File: config.mk
export PLATFORM = ihp-sg13g2
export DESIGN_NAME = field_draw_sequencer
export DESIGN_NICKNAME = d
export VERILOG_FILES = /design/src/rtl/field_draw_sequencer_pkg.sv /design/src/rtl/draw_watchdog.sv /design/src/rtl/field_draw_sequencer.sv
export SDC_FILE = /design/constraint.sdc
export NUM_CORES = 1
export LEC_CHECK = 0
export ABC_AREA = 1
export BUFFER_PORTS_ARGS = -buffer_cell sg13g2_buf_2
export CAP_MARGIN = 10
export CORE_AREA = 20 20 135 138
export CTS_CLUSTER_SIZE = 7
export DETAILED_ROUTE_END_ITERATION = 10
export DIE_AREA = 0 0 155 158
export MAX_ROUTING_LAYER = Metal4
export PLACE_DENSITY_LB_ADDON = 0.2
export SYNTH_ARGS = -nofsm -noshare
export SYNTH_HDL_FRONTEND = slang
export SYNTH_SLANG_ARGS = --single-unit
File: constraint.sdc
create_clock -name clk -period 2.05 [get_ports clk]
set_input_delay 0.3075 -clock clk [delete_from_list [all_inputs] [get_ports clk]]
set_output_delay 0.3075 -clock clk [all_outputs]
set_load 0.03 [all_outputs]
File: src/rtl/field_draw_sequencer_pkg.sv
// rtl/field_draw_sequencer_pkg.sv - shared state encoding and default sizing for the field draw sequencer
package field_draw_sequencer_pkg;

    typedef enum logic [1:0] {
        ST_IDLE = 2'd0,
        ST_SCAN = 2'd1,
        ST_LOAD = 2'd2,
        ST_WAIT = 2'd3
    } fds_state_t;

    localparam int unsigned DEF_NUM_FIELDS  = 4;
    localparam int unsigned DEF_TIMEOUT_CYC = 65535;

endpackage

File: src/rtl/draw_watchdog.sv
// rtl/draw_watchdog.sv - per-field draw completion watchdog; expires on the TIMEOUT_CYC-th enabled cycle
module draw_watchdog
    import field_draw_sequencer_pkg::*;
#(
    parameter int unsigned TIMEOUT_CYC = DEF_TIMEOUT_CYC
) (
    input  logic clk,
    input  logic reset,
    input  logic clear_i,
    input  logic enable_i,
    output logic expired_o
);
    localparam int unsigned   CW   = $clog2(TIMEOUT_CYC + 1);
    localparam logic [CW-1:0] LAST = CW'(TIMEOUT_CYC - 1);

    logic [CW-1:0] cnt_q;
    logic [CW-1:0] cnt_d;

    // cnt_q holds the number of enabled cycles already elapsed before the current one
    assign expired_o = enable_i && (cnt_q == LAST);

    always_comb begin
        cnt_d = cnt_q;
        if (clear_i) begin
            cnt_d = '0;
        end else if (enable_i && !expired_o) begin
            cnt_d = cnt_q + CW'(1);
        end
    end

    always_ff @(posedge clk) begin
        if (reset) begin
            cnt_q <= '0;
        end else begin
            cnt_q <= cnt_d;
        end
    end

endmodule

File: src/rtl/field_draw_sequencer.sv
// rtl/field_draw_sequencer.sv - walks enabled display fields in order, strobing a load and awaiting draw completion
module field_draw_sequencer
    import field_draw_sequencer_pkg::*;
#(
    parameter int unsigned NUM_FIELDS  = DEF_NUM_FIELDS,
    parameter int unsigned TIMEOUT_CYC = DEF_TIMEOUT_CYC
) (
    input  logic                          clk,
    input  logic                          reset,
    input  logic                          continuous,
    input  logic                          start,
    input  logic [NUM_FIELDS-1:0]         field_en,
    input  logic                          draw_done,
    output logic [NUM_FIELDS-1:0]         ld,
    output logic [$clog2(NUM_FIELDS)-1:0] field_idx,
    output logic                          busy,
    output logic                          frame_done,
    output logic                          timeout_err
);
    localparam int unsigned           FW      = $clog2(NUM_FIELDS);
    localparam int unsigned           IW      = $clog2(NUM_FIELDS + 1);
    localparam logic [IW-1:0]         IDX_END = IW'(NUM_FIELDS);
    localparam logic [NUM_FIELDS-1:0] ONE     = NUM_FIELDS'(1);

    fds_state_t            state_q, state_d;
    logic [IW-1:0]         idx_q, idx_d;
    logic [NUM_FIELDS-1:0] pending_q, pending_d;
    logic [NUM_FIELDS-1:0] ld_q, ld_d;
    logic [FW-1:0]         field_idx_q, field_idx_d;
    logic                  busy_q, busy_d;
    logic                  frame_done_q, frame_done_d;
    logic                  err_q, err_d;
    logic                  wd_clear, wd_enable, wd_expired;
    logic [FW-1:0]         idx_fld;
    logic [NUM_FIELDS-1:0] sel;

    // idx runs one past the last field so the scan can spend a cycle recognising frame end
    assign idx_fld = idx_q[FW-1:0];
    assign sel     = ONE << idx_fld;

    draw_watchdog #(
        .TIMEOUT_CYC (TIMEOUT_CYC)
    ) u_watchdog (
        .clk       (clk),
        .reset     (reset),
        .clear_i   (wd_clear),
        .enable_i  (wd_enable),
        .expired_o (wd_expired)
    );

    always_comb begin
        state_d      = state_q;
        idx_d        = idx_q;
        pending_d    = pending_q;
        ld_d         = '0;
        field_idx_d  = field_idx_q;
        busy_d       = busy_q;
        frame_done_d = 1'b0;
        err_d        = err_q;
        wd_clear     = 1'b0;
        wd_enable    = 1'b0;
        case (state_q)
            ST_IDLE: begin
                if (start || continuous) begin
                    pending_d   = field_en;
                    idx_d       = '0;
                    field_idx_d = '0;
                    busy_d      = 1'b1;
                    state_d     = ST_SCAN;
                end
            end
            ST_SCAN: begin
                if (idx_q == IDX_END) begin
                    frame_done_d = 1'b1;
                    busy_d       = 1'b0;
                    state_d      = ST_IDLE;
                end else if ((pending_q & sel) != '0) begin
                    ld_d        = sel;
                    field_idx_d = idx_fld;
                    state_d     = ST_LOAD;
                end else begin
                    idx_d = idx_q + IW'(1);
                end
            end
            ST_LOAD: begin
                wd_clear = 1'b1;
                state_d  = ST_WAIT;
            end
            ST_WAIT: begin
                wd_enable = 1'b1;
                // completion beats a coinciding expiry, so the error flag stays clean
                if (draw_done) begin
                    pending_d = pending_q & ~sel;
                    idx_d     = idx_q + IW'(1);
                    state_d   = ST_SCAN;
                end else if (wd_expired) begin
                    err_d   = 1'b1;
                    idx_d   = idx_q + IW'(1);
                    state_d = ST_SCAN;
                end
            end
            default: state_d = ST_IDLE;
        endcase
    end

    always_ff @(posedge clk) begin
        if (reset) begin
            state_q      <= ST_IDLE;
            idx_q        <= '0;
            pending_q    <= '0;
            ld_q         <= '0;
            field_idx_q  <= '0;
            busy_q       <= 1'b0;
            frame_done_q <= 1'b0;
            err_q        <= 1'b0;
        end else begin
            state_q      <= state_d;
            idx_q        <= idx_d;
            pending_q    <= pending_d;
            ld_q         <= ld_d;
            field_idx_q  <= field_idx_d;
            busy_q       <= busy_d;
            frame_done_q <= frame_done_d;
            err_q        <= err_d;
        end
    end

    assign ld          = ld_q;
    assign field_idx   = field_idx_q;
    assign busy        = busy_q;
    assign frame_done  = frame_done_q;
    assign timeout_err = err_q;

endmodule
==> run summary, run 1 <==
Area Growth Syn to Fin: 16.8%
Post-Syn Area per Cell: 14.7 um2
Final Skew: 0.00290 ns
Slowest stage delay, CP: 0.22 ns
Clk root buf: buf_4
DRT antenna net count: 0
Register area: 0.00167 mm2
Detailed Routing Iterations Pass 1: 4
Diode count: 0
First-pass GRT wire length: 8850 um
Max-fanout violation count: 0
Clock latency on the worst-skew pair: 0.23 ns
Filler cells: 914
Layout cell share with drive strength beyond 1: 16.9%
YS warnings: 1
Slowest stage cell, crit path: dfrbpq_1
Final period utilization: 62.7%
Crit path kind: register to register
Unrepaired setup endpoints after global routing: false
Clock slew at reported path FFs: 0.04 ns
Final hold vios: 0
Clock Path Buffers: 2
Endpoints failing setup: 0
Utilization after layout: 28.9%
Final TNS setup: 0 ns
Top_reg_cell synth: dfrbpq_1
Cts repair resizes: 0
Worst Max-Slew Pin Slew: 0.459 ns
Register area share after synthesis: 51.8%
Metal4 Usage GRT: 0%
Distinct cell type count after synthesis: 23
Critical Path Source Type: register
Wirelength per Cell: 19.3 um
GR Util Metal3: 5.34%
Die X-Extent: 155 um
CP Data Arrival Time: 1.39 ns
Area leader, netlist: dfrbpq_1
Fmax: 778 MHz
Rows: 30
# Max-Cap Violations: 0
Largest net degree at the start of global routing: 9
Max VDD drop: 2560 uV
GPL Wtd Cong: 0.558
Leakage power: 581 nW
Top-area cell type share of the netlist area: 51.8%
Vias per cell: 5.26
HP Class: input port to register
FF+latch count, synth: 34
Min cycle time layout: 1.28 ns
PortBufs: 17
IO Pins: 18
WP data required: 2.16 ns
Cell Area, Synth: 0.00321 mm2
Slew Viols, Final: 0
Crit. End Element: register
Gr busiest metal: Metal2
Top cells by area, synth: dfrbpq_1 52%, nand2_1 6.6%, nor2_1 6.6%
Min Hold Slack: 0.260 ns
Overall power: 0.00138 W
Status: complete, no violations
Chip height: 158 um
Count leader, synth: dfrbpq_1
Tapcells: 0
HPWL after DPL: 4310 um
GRT overflow: 0
GRT Metal2 Usage: 8.53%
Number of DRC markers in iteration 0: 54
Number of CTS-inserted buffers: 9
Initial core utilization: 24.7%
Final net count: 289
DRC errors left: 0
Total wire length: 5490 um
CTS sink cnt: 34
H-Tree Depth: 3
Die Footprint: 0.0245 mm2
Pwr Density: 368 mW/mm2
Vias after detailed routing: 1493
Post-CTS Setup Inserts: 0
Total GRT Usage: 4.70%
Critical path, cell by cell: buf_1 > nor2_2 > nand2_1 > nand2_1 > nor2_1 > nor2_2 > nor2_2 > nand3_1 > nand2_1 > a21oi_1
Hold Buf Count CTS: 0
Multi-input gate area: 0.00134 mm2
CP max FO: 6
CTS tree: done
Core Area: 0.0130 mm2
Worst rel slew slack: 81.7%
Vias in the first global route: 1534
Cell count after synthesis: 218
Most frequent cells after synthesis: 34 x dfrbpq_1, 29 x nand2_1, 29 x nor2_1
Initial antenna violation count: 0
-- layer usage --
metal	up-vias	wire length, um
Metal1	834	-
Metal2	649	3170
Metal3	10	2300
Metal4	0	25
Metal5	-	0
-- path summary, 6_finish.rpt --
| path | startpoint | endpoint | slack [ns] | depth (start not counted) |
|---|---|---|---|---|
| worst max register to register | idx_q[0]$_SDFFE_PP0P_ | idx_q[0]$_SDFFE_PP0P_ | 0.77 | 10 |
| worst max-delay path | idx_q[0]$_SDFFE_PP0P_ | idx_q[0]$_SDFFE_PP0P_ | 0.77 | 10 |
| worst min-delay path | field_en[1] | pending_q[1]$_SDFFE_PP0P_ | 0.26 | 3 |
| worst min register to register | u_watchdog.cnt_q[6]$_SDFFE_PP0P_ | u_watchdog.cnt_q[6]$_SDFFE_PP0P_ | 0.29 | 2 |
-- per-stage QoR --
| stage | cells | cell area, um2 | worst slack [ns] |
|---|---|---|---|
| finish | 284 | 3750 | 0.765 |
| CTS | 284 | 3750 | 0.771 |
| floorplan | 251 | 3450 | 1.04 |
| global placement | 269 | 3590 | 0.639 |
| global route | 284 | 3750 | 0.656 |
| detailed placement | 269 | 3590 | 0.699 |
-- worst max-delay path, delay by kind of cell, from the launching register on --
family                 cells  cell delay (ns)
and+or+nand+nor            8             0.72
DFF                        1             0.22
AOI/OAI and AO/OA          1             0.06
buffers and inverters      1             0.16
-- final cells by class --
type | count | share of cell area (%)
clock buffers | 9 | 3.48
clock inverters | 6 | 0.870
inverters | 27 | 4.20
multi-input cells | 153 | 35.6
flip-flops and latches | 34 | 44.4
tie cells | 34 | 6.57
repair buffers | 21 | 4.88
-- report_power, final --
group          internal [W]  switching [W]  total (W)
clock              0.000169       0.000164   0.000334
sequential         0.000925      0.0000125   0.000937
combinational     0.0000353      0.0000762   0.000111
total               0.00113       0.000253    0.00138
-- registers in the layout, summed over array words and instances (netlist names) --
signal / count
frame_done: 1
idx_q: 3
timeout_err: 1
busy: 1
field_idx: 2
pending_q: 4
ld: 4
u_watchdog.cnt_q: 16
state_q: 2
-- logic make-up (layout without fill, tap and decap cells) --
kind of cell    after synthesis  after routing  synth area share [%]
simple gates                117            117                  31.3
compound gates               36             36                  10.3
flops                        34             34                  51.8
buf+inv                      30             63                  6.32
other cells                   1             34                 0.226
-- cells in the final DEF, fill, tap and decap left out, drive strengths merged --
master | netlist | layout
dfrbpq | 34 | 34
and3 | 1 | 1
and2 | 1 | 1
nand4 | 5 | 5
nor2 | 36 | 36
nand2b | 3 | 3
nor2b | 6 | 6
a21oi | 19 | 19
buf | 3 | 30
nand2 | 37 | 37
nor3 | 15 | 15
tiehi | 1 | 34
nand3 | 13 | 13
o21ai | 15 | 15
a22oi | 2 | 2
inv | 27 | 33
(Power assumes the default switching activity.)
==> run 2: changes to the inputs <==
==> constraint.sdc (replaced) <==
create_clock -name clk -period 1.2 [get_ports clk]
set_input_delay 0.18 -clock clk [delete_from_list [all_inputs] [get_ports clk]]
set_output_delay 0.18 -clock clk [all_outputs]
set_load 0.03 [all_outputs]
==> run summary, run 2 (same netlist as run 1, synthesis figures left out) <==
Status: complete, no violations
Initial core utilization: 24.7% (unchanged)
Wirelength per Cell: 18.5 um (-4.3%)
Switching Power: 0.000450 W (+78%)
Vias in the first global route: 1613 (+5.1%)
Largest Register: u_watchdog.cnt_q
Vias per cell: 5.12 (-2.6%)
Slew Viols, Final: 0 (unchanged)
Max reg flops: 16 (unchanged)
Clock Path Buffers: 2 (unchanged)
Number of DRC markers in iteration 0: 48 (-11%)
Switching Fraction: 18.8% (+0.54 points)
Slowest stage cell, crit path: dfrbpq_1
Int Pwr: 0.00194 W (+72%)
Commonest non-fill, non-tap cell in the layout: tiehi
CP max FO: 5 (-1)
Min cycle time layout: 1.09 ns (-0.198 ns)
# Max-Cap Violations: 0 (unchanged)
Total wire length: 5690 um (+3.5%)
Max VDD drop: 8930 uV (+250%)
GRT overflow: 0 (unchanged)
WP data required: 1.31 ns (-0.85 ns)
Largest net degree at the start of global routing: 9 (unchanged)
PortBufs: 17 (unchanged)
GPL Wtd Cong: 0.565 (+1.1%)
Total GRT Usage: 4.94% (+0.24 points)
Area Growth Syn to Fin: 23.0%
Final period utilization: 90.6% (+28 points)
Clk pwr share: 24.4% (+0.3 points)
CP Data Arrival Time: 1.20 ns (-0.19 ns)
Worst Max-Slew Pin Slew: 0.260 ns (-0.199 ns)
Crit path kind: register to register
Endpoints failing setup: 0 (unchanged)
Die X-Extent: 155 um (unchanged)
Core Area: 0.0130 mm2 (unchanged)
Crit. End Element: register
Tapcells: 0 (unchanged)
Rows: 30 (unchanged)
Critical Path Source Type: register
Leakage power: 573 nW (-1.5%)
Chip height: 158 um (unchanged)
DRC errors left: 0 (unchanged)
DRT antenna net count: 0 (unchanged)
HP Class: input port to register
HPWL after DPL: 4410 um (+2.3%)
Initial antenna violation count: 0 (unchanged)
Diode count: 0 (unchanged)
First-pass GRT wire length: 9320 um (+5.3%)
Register area: 0.00167 mm2 (+0.54%)
Final Skew: 0.00832 ns (+0.00542 ns)
Worst rel slew slack: 89.6% (+7.9 points)
Min Hold Slack: 0.129 ns (-0.131 ns)
Final net count: 312 (+8.0%)
Detailed Routing Iterations Pass 1: 4 (unchanged)
Pwr Density: 606 mW/mm2 (+65%)
Critical path, cell by cell: inv_1 > nand2_1 > nor2_2 > inv_1 > o21ai_1 > nor2_2 > nand3_1 > nand2_1 > a21oi_1
Cell Area, Placed: 0.00370 mm2 (+3.0%)
Worst setup margin: 0.113 ns (-0.652 ns)
CTS sink cnt: 34 (unchanged)
Finished Cell Area: 0.00395 mm2 (+5.3%)
H-Tree Depth: 3 (unchanged)
Die Footprint: 0.0245 mm2 (unchanged)
Clock latency on the worst-skew pair: 0.23 ns (about the same)
Max-fanout violation count: 0 (unchanged)
Utilization after layout: 30.4% (+1.5 points)
Clk root buf: buf_4
Sequential share of power: 66.9% (-0.9 points)
Flop-to-flop setup slack: 0.11 ns (-0.65 ns)
Multi-input gate area: 0.00136 mm2 (+1.6%)
Commonest cells after routing, fill and taps aside: 34 x tiehi, 29 x nor2_1, 29 x dfrbpq_1, 28 x inv_1, 27 x buf_1
Vias after detailed routing: 1572 (+5.3%)
Slowest stage delay, CP: 0.22 ns (about the same)
Hold Buf Count CTS: 0 (unchanged)
Final hold vios: 0 (unchanged)
CTS tree: done
Layout cell share with drive strength beyond 1: 19.2% (+2.3 points)
CP top delay family: simple AND/OR/NAND/NOR gates
Filler cells: 902 (-1.3%)
IO Pins: 18 (unchanged)
Placement Setup Slack: 0.00656 ns (-0.692 ns)
Combinational Power Share: 8.7% (+0.6 points)
CP Buf/Inv Count: 2 (+1)
Fmax: 920 MHz (+18%)
Clock slew at reported path FFs: 0.04 ns (about the same)
Number of CTS-inserted buffers: 9 (unchanged)
[run 2: layout make-up]
type	instances	area share [%]
flip-flops and latches	34	42.4
inverters	27	4.04
tie cells	34	6.24
repair buffers	44	8.86
multi-input cells	153	34.4
clock buffers	9	3.30
clock inverters	6	0.826
[run 2: final timing paths]
path | start | to | cells after the start
max reg2reg | state_q[1]$_SDFFE_PP0P_ | idx_q[0]$_SDFFE_PP0P_ | 9
max | state_q[1]$_SDFFE_PP0P_ | idx_q[0]$_SDFFE_PP0P_ | 9
min reg2reg | timeout_err$_SDFFE_PP0P_ | timeout_err$_SDFFE_PP0P_ | 2
min | field_en[1] | pending_q[1]$_SDFFE_PP0P_ | 3
[run 2: repair_timing]
| item | CTS | global route |
|---|---|---|
| gates resized for setup | 1 | 10 |
| setup endpoints to repair | 5 | 18 |
| pin swaps | 0 | 3 |
| gates cloned | 0 | 0 |
| setup buffers | 0 | 8 |
[run 2: per-layer routing]
metal	global-route usage, %	vias up	routed length [um]
Metal5	-	-	0
Metal4	0	0	202
Metal3	5.05	27	2270
Metal2	9.73	665	3220
Metal1	-	880	-
[run 2: stage by stage]
step	total power, W	std cells	TNS [ns]
detailed placement	0.00182	284	0
global placement	0.00183	284	0
floorplan	0.00176	251	0
finish	0.00240	307	0
CTS	0.00243	299	0
global route	0.00250	307	-0.00791
[run 2: power groups by stage]
stage	Sequential (W)	Clock (W)	Combinational [W]
6_report	0.00160	0.000584	0.000209
5_1_grt	0.00160	0.000663	0.000236
4_1_cts	0.00160	0.000620	0.000206
3_5_place_dp	0.00162	0	0.000205
3_3_place_gp	0.00162	0	0.000206
2_1_floorplan	0.00162	0	0.000133
[run 2: tightest hold or removal path, cell delays in order]
cell	delay [ns]
buf_2	0.06
nand2_1	0.04
a21oi_1	0.05
